===== src/rtl/muldiv_ctrl.sv =====
// muldiv_ctrl: multi-cycle RV32M sequencer, radix-2 shift-add multiplier and restoring divider
module muldiv_ctrl #(
  parameter int XLEN = 32
) (
  input  logic            clk,
  input  logic            reset_n,
  input  logic            start_i,
  input  logic [2:0]      op_i,
  input  logic [XLEN-1:0] op1_i,
  input  logic [XLEN-1:0] op2_i,
  input  logic            flush_i,
  output logic            stall_o,
  output logic            busy_o,
  output logic            valid_o,
  output logic [XLEN-1:0] res_o
);
  localparam int CW = $clog2(XLEN);
  localparam logic [XLEN-1:0] MIN_NEG = {1'b1, {(XLEN-1){1'b0}}};
  typedef enum logic [1:0] {IDLE, CALC, DONE} state_t;
  state_t state, state_n;
  logic [CW-1:0] cnt;
  logic [2:0] op_q;
  logic [2*XLEN-1:0] acc, mcand, acc_n, a_ext;
  logic [XLEN-1:0] mplier, rem, quot, dvsr, rem_n, quot_n, mag1, mag2, spec_res, calc_res;
  logic [XLEN:0] sh;
  logic neg_q, neg_r, accept, sgn_div, dz, ovf, special, last, ge, b_neg;
  assign accept  = state == IDLE && start_i && !flush_i;
  assign sgn_div = !op_i[0];
  assign dz      = op2_i == '0;
  assign ovf     = sgn_div && op1_i == MIN_NEG && &op2_i;
  assign special = op_i[2] && (dz || ovf);
  assign spec_res = dz ? (op_i[1] ? op1_i : '1) : (op_i[1] ? '0 : MIN_NEG);
  assign a_ext   = {{XLEN{(op_i == 3'b001 || op_i == 3'b010) && op1_i[XLEN-1]}}, op1_i};
  assign b_neg   = op_i == 3'b001 && op2_i[XLEN-1];
  assign mag1    = sgn_div && op1_i[XLEN-1] ? -op1_i : op1_i;
  assign mag2    = sgn_div && op2_i[XLEN-1] ? -op2_i : op2_i;
  // a signed multiplier's top bit weighs -2^(XLEN-1): pre-load -(a << XLEN) to fold in its sign extension
  assign acc_n   = mplier[0] ? acc + mcand : acc;
  assign sh      = {rem, quot[XLEN-1]};
  assign ge      = sh >= {1'b0, dvsr};
  assign rem_n   = ge ? sh[XLEN-1:0] - dvsr : sh[XLEN-1:0];
  assign quot_n  = {quot[XLEN-2:0], ge};
  assign last    = cnt == CW'(XLEN-1);
  assign calc_res = op_q[2] ? (op_q[1] ? (neg_r ? -rem_n : rem_n) : (neg_q ? -quot_n : quot_n))
                            : (op_q[1:0] == 2'b00 ? acc_n[XLEN-1:0] : acc_n[2*XLEN-1:XLEN]);
  assign busy_o  = state != IDLE;
  assign valid_o = state == DONE;
  always_comb begin
    state_n = flush_i ? IDLE
            : state == IDLE ? (accept ? (special ? DONE : CALC) : IDLE)
            : state == CALC ? (last ? DONE : CALC)
            : IDLE;
    stall_o = accept || state == CALC;
  end
  always_ff @(posedge clk or negedge reset_n)
    if (!reset_n) state <= IDLE;
    else state <= state_n;
  always_ff @(posedge clk or negedge reset_n) begin
    if (!reset_n) begin
      cnt    <= '0;
      op_q   <= '0;
      acc    <= '0;
      mcand  <= '0;
      mplier <= '0;
      rem    <= '0;
      quot   <= '0;
      dvsr   <= '0;
      neg_q  <= 1'b0;
      neg_r  <= 1'b0;
      res_o  <= '0;
    end else if (accept) begin
      cnt    <= '0;
      op_q   <= op_i;
      acc    <= b_neg ? -(a_ext << XLEN) : '0;
      mcand  <= a_ext;
      mplier <= op2_i;
      rem    <= '0;
      quot   <= mag1;
      dvsr   <= mag2;
      neg_q  <= sgn_div && (op1_i[XLEN-1] ^ op2_i[XLEN-1]);
      neg_r  <= sgn_div && op1_i[XLEN-1];
      if (special) res_o <= spec_res;
    end else if (state == CALC && !flush_i) begin
      cnt    <= cnt + CW'(1);
      acc    <= acc_n;
      mcand  <= mcand << 1;
      mplier <= mplier >> 1;
      rem    <= rem_n;
      quot   <= quot_n;
      if (last) res_o <= calc_res;
    end
  end
endmodule


===== config.mk =====
export PLATFORM = ihp-sg13g2
export DESIGN_NAME = muldiv_ctrl
export DESIGN_NICKNAME = d
export VERILOG_FILES = /design/src/rtl/muldiv_ctrl.sv
export SDC_FILE = /design/constraint.sdc
export NUM_CORES = 1
export LEC_CHECK = 0
export ABC_AREA = 1
export BUFFER_PORTS_ARGS = -buffer_cell sg13g2_buf_2
export CAP_MARGIN = 20
export CORE_AREA = 18 18 314 317
export CTS_CLUSTER_DIAMETER = 30
export DETAILED_ROUTE_END_ITERATION = 8
export DIE_AREA = 0 0 332 335
export PLACE_DENSITY_LB_ADDON = 0.1
export SKIP_LAST_GASP = 1
export SLEW_MARGIN = 30
export SYNTH_ARGS = -nofsm -noshare
export SYNTH_HDL_FRONTEND = slang
export SYNTH_SLANG_ARGS = --single-unit

===== constraint.sdc =====
create_clock -name clk -period 5.1 [get_ports clk]
set_input_delay 0.255 -clock clk [delete_from_list [all_inputs] [get_ports clk]]
set_output_delay 0.255 -clock clk [all_outputs]
set_load 0.02 [all_outputs]

==> flow_metrics.py, run 1 <==
metrics = {
    "clock_tree": {
        "cts-hold-fix-buffers": 0,
        "cts_tree": "done",
        "clock_path_buffers": 3,
        "clk_latency_ns": 0.35,
        "cts_root_buf": "buf_16",
        "htreeDepth": 4,
        "cts_buffers": 116,
        "clock-sinks": 300,
        "cts.clk_slew.worst_paths_ns": 0.02,
    },
    "critical_path": {
        "cp_data_required_time_ns": 5.32,
        "crit_slowest_cell": "dfrbpq_1",
        "crit_type": "flop to flop",
        "regToRegStartpoint": "dvsr[0]",
        "worstPathArrival_ns": 4.87,
        "worstSetupStartpoint": "dvsr[0]",
        "cpPeakStageDelay_ns": 0.22,
        "start_kind": "flop",
        "cpMostUsedCell": "nand2_2",
        "crit_fanout": 7,
        "end_kind": "flop",
        "r2r_slack_ns": 0.45,
    },
    "route": {
        "metal3WireLength_um": 48990,
        "wl_per_cell_um": 29.66,
        "first_pass_iters": 5,
        "drc_errors": 0,
        "metal2_length_um": 51480,
        "dr_wl_metal4_um": 5349,
        "post_drt_via_cell_ratio": 6.355,
        "routed_wl_um": 105900,
        "drtIter0Drc": 1501,
        "ant_nets": 0,
        "vias": 22700,
    },
    "power": {
        "power_mw": 14.20,
        "pwr_density_cell_nw_per_um2": 297.8,
        "p_int_mw": 9.628,
        "swShare_pct": 32.16,
        "power_leakage_nw": 2769,
        "clkPwrFrac_pct": 37.9,
        "seqPwrFrac_pct": 31.1,
        "power_frac_comb_pct": 31.0,
        "switchingPower_mw": 4.566,
        "ir_worst_vdd_mv": 7.611,
    },
    "timing": {
        "post-route-min-period_ns": 4.645,
        "worst_slew_pin_slew_ns": 0.9784,
        "slew_headroom_pct": 60.98,
        "fin_tns_setup_ns": 0,
        "fmax_mhz": 215.3,
        "slew_viol_final": 0,
        "rsz0062_at_grt": "no",
        "finalSetupViolCount": 0,
        "drv_fanout": 1,
        "min_period_over_period_pct": 91.09,
        "worst_clock_skew_ns": 0.009237,
        "hold_viol_final": 0,
    },
    "layout": {
        "drive_gt1_share_pct": 12.04,
        "final_common_cell": "nand2_1",
        "stdcell_count": 3571,
        "antennaDiodeCount": 0,
        "area_growth_pct": 16.93,
        "layout.nets": 3552,
        "final_cell_mix": "nand2_1 (557), o21ai_1 (439), inv_1 (391)",
    },
    "placed_design": {
        "portBuffers": 105,
        "dp_cells": 3349,
        "hpwl_um": 86040,
        "routabilityCongestion": 0.5526,
    },
    "floorplan": {
        "core-area_um2": 87180,
        "ios": 106,
        "die_w_um": 332,
        "start_util_pct": 46.76,
        "row_count": 78,
        "dieHeight_um": 335,
        "dieArea_um2": 111200,
        "taps": 0,
    },
    "synth": {
        "syn_inst": 3202,
        "syn-cell-area_um2": 40770,
        "synth_seq_cells": 300,
        "synth_top_area_share_pct": 36.05,
        "synth.area.top_cells": "dfrbpq_1 (36%), nand2_1 (9.9%), o21ai_1 (9.8%), a21oi_1 (6.0%), nor2_1 (5.2%)",
        "ys_seq_area_share_pct": 36.05,
        "synth_fp_nets": 3273,
        "yosysUniqueCellTypes": 38,
        "yosysTopAreaCell": "dfrbpq_1",
        "yosysWarnings": 1,
        "avgSynthCellArea_um2": 12.73,
    },
    "grt": {
        "grt_use_total_pct": 12.24,
        "grt_use_metal4_pct": 0.6283,
        "grt-ovfl-total": 0,
        "grt_pass1_vias": 22440,
        "grt_start_max_net_pins": 17,
        "grt_antenna_before_repair": 0,
        "grt_pass1_wl_um": 157900,
        "grt_use_metal3_pct": 20.37,
        "top_usage_layer": "Metal2",
        "gr-usage-metal2_pct": 28.91,
    },
    "min_path": {
        "min_from": "op2_i[0]",
        "min_path_type": "input pin to flop",
    },
    "run_status": {
        "violations": "max-fanout violations",
        "status": "complete, but fails checks",
    },
    "run": {
        "maxCapViolCount": 0,
    },
}
-- worst max-delay path: cells and delay by family, from the launching register on --
| family | cells | cell delay (ns) |
|---|---|---|
| AND/OR/NAND/NOR | 43 | 3.34 |
| AO/OA/AOI/OAI | 5 | 0.60 |
| buffers and inverters | 4 | 0.35 |
| flip-flops | 1 | 0.22 |
-- through the flow --
step                instance area [um2]  setup slack, ns  hold slack, ns  utilization (%)
finish                            47670           0.4545          0.1433            54.68
global route                      47670          0.01031          0.1008            54.68
CTS                               47570           0.3320         0.08855            54.56
detailed placement                40740           0.2669          0.2856            46.73
global placement                  40740           0.3271          0.2744            46.73
floorplan                         40770            1.383          0.2646                -
-- Yosys cell counts, drive strengths merged --
cell type / instances
nand2: 629
o21ai: 439
inv: 390
nor2: 310
dfrbpq: 300
a21oi: 276
buf: 217
a22oi: 138
xnor2: 114
nand3: 80
nand2b: 70
xor2: 53
nor2b: 48
nor3: 43
a21o: 23
a221oi: 20
and2: 14
nand4: 14
nand3b: 11
or2: 5
nor4: 4
and3: 2
dlygate4sd2: 2
-- layout make-up --
cell class	count	area [um2]
clock buffer	151	6436
fill	5090	39510
timing repair buffer	380	2956
inverter	390	2195
multi-input combinational	2293	21000
sequential	300	14700
clock inverter	57	390.1
-- registers in the layout, summed over array words and instances (netlist names) --
register and flops:
cnt 5, quot 32, state 2, op_q 3, mcand 64, rem 32, neg_q 1, acc 64
mplier 32, res_o 32, dvsr 32, neg_r 1
-- layer usage --
layer | vias up | share of wire [%]
Metal1 | 11320 | -
Metal2 | 10660 | 49
Metal3 | 709 | 46
Metal4 | 6 | 5.1
Metal5 | - | 0.079
-- final timing paths --
check,end,cells past startpoint
min in group asynchronous,mcand[2],1
max in group asynchronous,mcand[25],6
worst max-delay path,res_o[28],52
worst min register to register,rem[18],2
worst min-delay path,dvsr[0],3
worst max register to register,res_o[28],52
-- timing repair --
action | in CTS | in global routing
setup endpoints to repair | 0 | 4
setup buffers | 0 | 14
resized for setup | 0 | 2
-- cell families (layout without fill, tap and decap cells) --
| family | count (synthesis) | count (layout) | synth area share, % |
|---|---|---|---|
| xor+xnor | 167 | 167 | 5.947 |
| simple gates | 1230 | 1230 | 24.45 |
| compound gates | 896 | 896 | 21.11 |
| buf+inv | 609 | 978 | 12.45 |
| flops | 300 | 300 | 36.05 |
-- power by group through the flow --
stage          clock [mW]  sequential (mW)  combinational (mW)
2_1_floorplan           0             4.27                3.41
3_3_place_gp            0             4.42                4.25
3_5_place_dp            0             4.43                4.28
4_1_cts              5.39             4.42                4.32
5_1_grt              5.52             4.48                4.89
6_report             5.38             4.42                4.40
(Power assumes the default switching activity.)
==> run 2, diff against run 1 <==
GPL_ROUTABILITY_DRIVEN = 0   (was not set)
clock period = 4.7 ns   (was 5.1 ns; I/O delays follow)
==> run 2 against run 1 <==
Net effect:
- the flow still finishes with violations (max-fanout violations)
- worst hold slack got worse by 0.013 ns
- global-route usage is essentially flat
- final cell count increased by 2.4%
- combinational power up 14%
- sequential power is 8.4% higher
- clock-buffer cell count unchanged
- flip-flop and latch count unchanged
- non-clock buffer count is 84 higher
- sequential share of layout area fell by 0.40 points
- utilization grew 0.77 points
- setup slack got worse by 0.27 ns
- final area increased by 1.4%
- critical path type unchanged
==> flow_metrics.py, run 2 (synthesis gave the netlist of run 1 again) <==
metrics = {
    "critical_path": {
        "start_kind": "flop",
        "cpPeakStageDelay_ns": 0.19,
        "worstPathArrival_ns": 4.73,
        "ff2ff_path_depth": 49,
        "crit_type": "flop to flop",
        "end_kind": "flop",
        "crit_slowest_cell": "nor3_2",
        "cpMostUsedCell": "buf_1",
        "cp_data_required_time_ns": 4.92,
        "crit_fanout": 4,
    },
    "placed_design": {
        "pre_cts_ws_ns": 0.1520,
        "hpwl_um": 85590,
        "portBuffers": 105,
        "dp_cells": 3377,
    },
    "route": {
        "vias": 23060,
        "ant_nets": 0,
        "post_drt_via_cell_ratio": 6.308,
        "routed_wl_um": 107000,
        "metal2_length_um": 52090,
        "dr_wl_metal4_um": 5617,
        "drtIter0Drc": 1495,
        "metal3WireLength_um": 49230,
        "wl_per_cell_um": 29.28,
        "first_pass_iters": 5,
        "drc_errors": 0,
    },
    "timing": {
        "hold_viol_final": 0,
        "layout_setup_ws_ns": 0.1889,
        "slew_headroom_pct": 75.59,
        "fmax_mhz": 221.7,
        "slew_viol_final": 0,
        "finalSetupViolCount": 0,
        "min_period_over_period_pct": 95.98,
        "worst_clock_skew_ns": 0.02236,
        "post-route-min-period_ns": 4.511,
        "worst_slew_pin_slew_ns": 0.6121,
        "drv_fanout": 1,
        "hold-worst-slack_ns": 0.1302,
    },
    "grt": {
        "grt_use_total_pct": 12.28,
        "grt_start_max_net_pins": 17,
        "grt_antenna_before_repair": 0,
        "grt-ovfl-total": 0,
        "grt_pass1_vias": 22600,
        "grt_pass1_wl_um": 158400,
    },
    "run": {
        "maxCapViolCount": 0,
    },
    "layout": {
        "final_cell_mix": "nand2_1 (545), o21ai_1 (439), inv_1 (397)",
        "area_growth_pct": 18.59,
        "antennaDiodeCount": 0,
        "final.fill_count": 5064,
        "top_regs": "acc: 64 flops, mcand: 64 flops",
        "final_common_cell": "nand2_1",
        "drive_gt1_share_pct": 12.53,
        "stdcell_count": 3655,
        "layout.nets": 3639,
    },
    "floorplan": {
        "dieHeight_um": 335,
        "ios": 106,
        "core-area_um2": 87180,
        "taps": 0,
        "dieArea_um2": 111200,
        "die_w_um": 332,
        "start_util_pct": 46.76,
        "row_count": 78,
    },
    "clock_tree": {
        "cts_tree": "done",
        "htreeDepth": 4,
        "clock-sinks": 300,
        "cts_buffers": 119,
        "clock_path_buffers": 3,
        "cts.clk_slew.worst_paths_ns": 0.02,
        "clk_latency_ns": 0.36,
        "cts_root_buf": "buf_16",
    },
    "power": {
        "power_leakage_nw": 2732,
        "pwr_density_cell_nw_per_um2": 322.6,
        "switchingPower_mw": 5.035,
        "seqPwrFrac_pct": 30.7,
        "ir_worst_vdd_mv": 20.32,
        "power_frac_comb_pct": 32.1,
        "clkPwrFrac_pct": 37.1,
        "p_int_mw": 10.56,
        "swShare_pct": 32.29,
    },
    "min_path": {
        "min_path_type": "input pin to async pin",
    },
    "run_status": {
        "violations": "max-fanout violations",
        "status": "complete, but fails checks",
    },
}
## run 2: what timing repair did
| item | in CTS | in global routing |
|---|---|---|
| hold endpoints to repair | 0 | 0 |
| endpoints found under the setup margin | 0 | 30 |
| hold buffers | 0 | 0 |
| resized for setup | 0 | 32 |
| setup buffers | 0 | 70 |
## run 2: layout make-up
| cell class | instances | area (um2) | share of cell area (%) |
|---|---|---|---|
| Inverter | 390 | 2195 | 4.541 |
| Clock buffer | 151 | 6370 | 13.18 |
| Clock inverter | 57 | 379.2 | 0.7844 |
| Timing Repair Buffer | 464 | 3602 | 7.450 |
| Multi-Input combinational cell | 2293 | 21090 | 43.62 |
| Sequential cell | 300 | 14710 | 30.42 |
## run 2: critical path: cells and delay by family, from the launching register on
| kind | cells | cell delay (ns) |
|---|---|---|
| DFF | 1 | 0.18 |
| AOI/OAI and AO/OA | 6 | 0.65 |
| xor gates and xnor gates | 1 | 0.06 |
| buffers and inverters | 25 | 1.71 |
| and+or+nand+nor | 17 | 1.80 |
## run 2: power groups by stage
stage	Clock, mW	Combinational [mW]	Sequential [mW]
after floorplan	0	3.70	4.63
after global placement	0	4.66	4.79
after detailed placement	0	4.70	4.81
after CTS	5.80	4.74	4.79
after global routing	5.95	5.57	4.86
final	5.79	5.01	4.79
## run 2: per-layer routing
layer	share of wire [%]	track usage [%]
Metal2	49	29.23
Metal3	46	20.50
Metal4	5.2	0.2988
Metal5	0.065	0
## run 2: worst paths after layout
path	startpoint	to	slack, ns
max in group asynchronous	reset_n	res_o[21]	3.06
worst min-delay path	reset_n	mcand[35]	0.13
worst max-delay path	dvsr[1]	res_o[29]	0.19
worst min register to register	rem[14]	rem[14]	0.29
worst max register to register	dvsr[1]	res_o[29]	0.19
min in group clk	op2_i[3]	mplier[3]	0.13
## run 2: through the flow
stage	area [um2]	util, %	setup TNS, ns	power (mW)
4_1_cts	47710	54.73	0	15.33
6_report	48350	55.46	0	15.59
5_1_grt	48350	55.46	-1.031	16.38
3_3_place_gp	40960	46.98	0	9.459
3_5_place_dp	40960	46.98	0	9.506
2_1_floorplan	40770	-	0	8.331
==> run 3, diff against run 2 <==
CORE_AREA = 18 18 349 286   (was 18 18 314 317)
DIE_AREA = 0 0 367 304   (was 0 0 332 335)
==> run 3 against run 2 <==
Net effect:
- the run still ends with max-fanout violations unresolved
- utilization rose by 0.18 points
- combinational power increased by 2%
- clock skew down 0.0090 ns
- total power grew 0.13%
- non-clock buffer count up 57
- flip-flop and latch count stayed put
- worst hold slack improved by 0.0015 ns
- clock power is 0.9% lower
- sequential power about the same
- critical endpoint is now res_o[12]
==> flow_metrics.py, run 3 (synthesis gave the netlist of run 1 again) <==
metrics = {
    "placed_design": {
        "place_area_um2": 41110,
        "pre_cts_ws_ns": -0.1135,
        "dp_cells": 3396,
        "hpwl_um": 85470,
        "portBuffers": 105,
    },
    "critical_path": {
        "crit_slowest_cell": "dfrbpq_2",
        "end_kind": "flop",
        "worstPathArrival_ns": 4.82,
        "cpMostUsedCell": "buf_1",
        "ff2ff_path_depth": 56,
        "path_buf_inv": 37,
        "r2r_slack_ns": 0.08,
        "cpPeakStageDelay_ns": 0.19,
        "crit_fanout": 3,
        "cp.depth": 56,
        "start_kind": "flop",
        "crit_type": "flop to flop",
        "critPathTopFamily": "buffers and inverters",
        "cp_data_required_time_ns": 4.90,
    },
    "power": {
        "clkPwrFrac_pct": 36.7,
        "power_frac_comb_pct": 32.7,
        "power_mw": 15.62,
        "swShare_pct": 32.49,
        "ir_worst_vdd_mv": 7.460,
        "pwr_density_cell_nw_per_um2": 320.7,
        "p_int_mw": 10.54,
        "seqPwrFrac_pct": 30.5,
        "switchingPower_mw": 5.073,
        "power_leakage_nw": 2731,
    },
    "clock_tree": {
        "htreeDepth": 4,
        "clock-sinks": 300,
        "cts_buffers": 115,
        "clk_latency_ns": 0.34,
        "clock_path_buffers": 3,
        "cts_root_buf": "buf_16",
        "cts.clk_slew.worst_paths_ns": 0.02,
        "cts_tree": "done",
    },
    "timing": {
        "post-route-min-period_ns": 4.617,
        "slew_viol_final": 0,
        "fmax_mhz": 216.6,
        "finalSetupViolCount": 0,
        "rsz0062_at_grt": "yes",
        "drv_fanout": 1,
        "worst_clock_skew_ns": 0.01338,
        "min_period_over_period_pct": 98.23,
        "worst_slew_pin_slew_ns": 1.114,
        "slew_headroom_pct": 55.59,
        "hold_viol_final": 0,
        "layout_setup_ws_ns": 0.08322,
    },
    "floorplan": {
        "taps": 0,
        "dieArea_um2": 111600,
        "ios": 106,
        "dieHeight_um": 304,
        "row_count": 70,
        "core-area_um2": 87510,
        "die_w_um": 367,
        "start_util_pct": 46.59,
    },
    "layout": {
        "stdcell_count": 3698,
        "final_common_cell": "nand2_1",
        "drive_gt1_share_pct": 12.57,
        "post-route-util_pct": 55.64,
        "antennaDiodeCount": 0,
        "layout.nets": 3692,
        "final_cell_mix": "nand2_1 (531), o21ai_1 (439), buf_1 (399)",
        "area_growth_pct": 19.43,
        "multi_input_area_um2": 21110,
        "top_regs": "acc: 64 flops, mcand: 64 flops",
        "fin_area_um2": 48690,
        "final.fill_count": 5087,
        "register_area_um2": 14710,
    },
    "run": {
        "maxCapViolCount": 0,
    },
    "run_status": {
        "violations": "max-fanout violations",
        "status": "complete, but fails checks",
    },
    "route": {
        "dr_wl_metal4_um": 4557,
        "ant_nets": 0,
        "drc_errors": 0,
        "metal2_length_um": 51770,
        "vias": 23090,
        "drtIter0Drc": 1494,
        "routed_wl_um": 108700,
        "first_pass_iters": 5,
        "wl_per_cell_um": 29.39,
        "metal3WireLength_um": 52190,
        "post_drt_via_cell_ratio": 6.244,
    },
    "grt": {
        "grt-ovfl-total": 0,
        "grt_pass1_wl_um": 159800,
        "grt_antenna_before_repair": 0,
        "grt_start_max_net_pins": 17,
        "grt_pass1_vias": 22620,
        "grt_use_total_pct": 12.26,
    },
    "min_path": {
        "min_path_type": "input pin to flop",
        "hold-path-cell-count": 3,
    },
}
[run 3: changes by cell type in the layout (fill, tap and decap cells not counted), sizes merged]
cell,previous run,this run
buf,615,666
inv,447,439
[run 3: timing repair]
action	in CTS	in global routing
hold buffers	0	0
setup endpoints to repair	0	42
setup buffers	0	113
resized for setup	0	38
endpoints found under the hold margin	0	0
[run 3: cell type report]
class	count	area share, %
inverters	390	4.509
clock buffers	145	12.97
clock inverters	49	0.6894
repair buffers	521	8.254
flip-flops and latches	300	30.21
multi-input cells	2293	43.37
[run 3: per-stage QoR]
stage	hold WS (ns)	setup TNS, ns
detailed placement	0.2775	-1.217
floorplan	0.2646	0
global route	0.07172	-0.8726
finish	0.1317	0
CTS	0.07870	0
global placement	0.2763	-0.2581
[run 3: power groups by stage]
stage	sequential [mW]	combinational, mW	clock, mW
floorplan	4.63	3.70	0
global placement	4.76	4.75	0
detailed placement	4.78	4.76	0
CTS	4.76	4.80	5.74
global route	4.84	5.62	5.89
finish	4.77	5.11	5.74
[run 3: path summary, 6_finish.rpt]
| path | startpoint | to |
|---|---|---|
| worst max-delay path | acc[0] | res_o[12] |
| worst min-delay path | op2_i[22] | mplier[22] |
| worst max register to register | acc[0] | res_o[12] |
| worst min register to register | cnt[2] | cnt[2] |
| max in group asynchronous | reset_n | mplier[5] |
| min in group asynchronous | reset_n | acc[9] |
[run 3: tightest hold or removal path, delay by kind of cell]
family          cells  cell delay [ns]
compound gates      2             0.11
buf+inv             1             0.08
[run 3: metal layers]
layer / part of all wire (%) / GRT usage (%)
Metal3: 48 / 21.90
Metal5: 0.14 / 0
Metal2: 48 / 27.34
Metal4: 4.2 / 0.2011
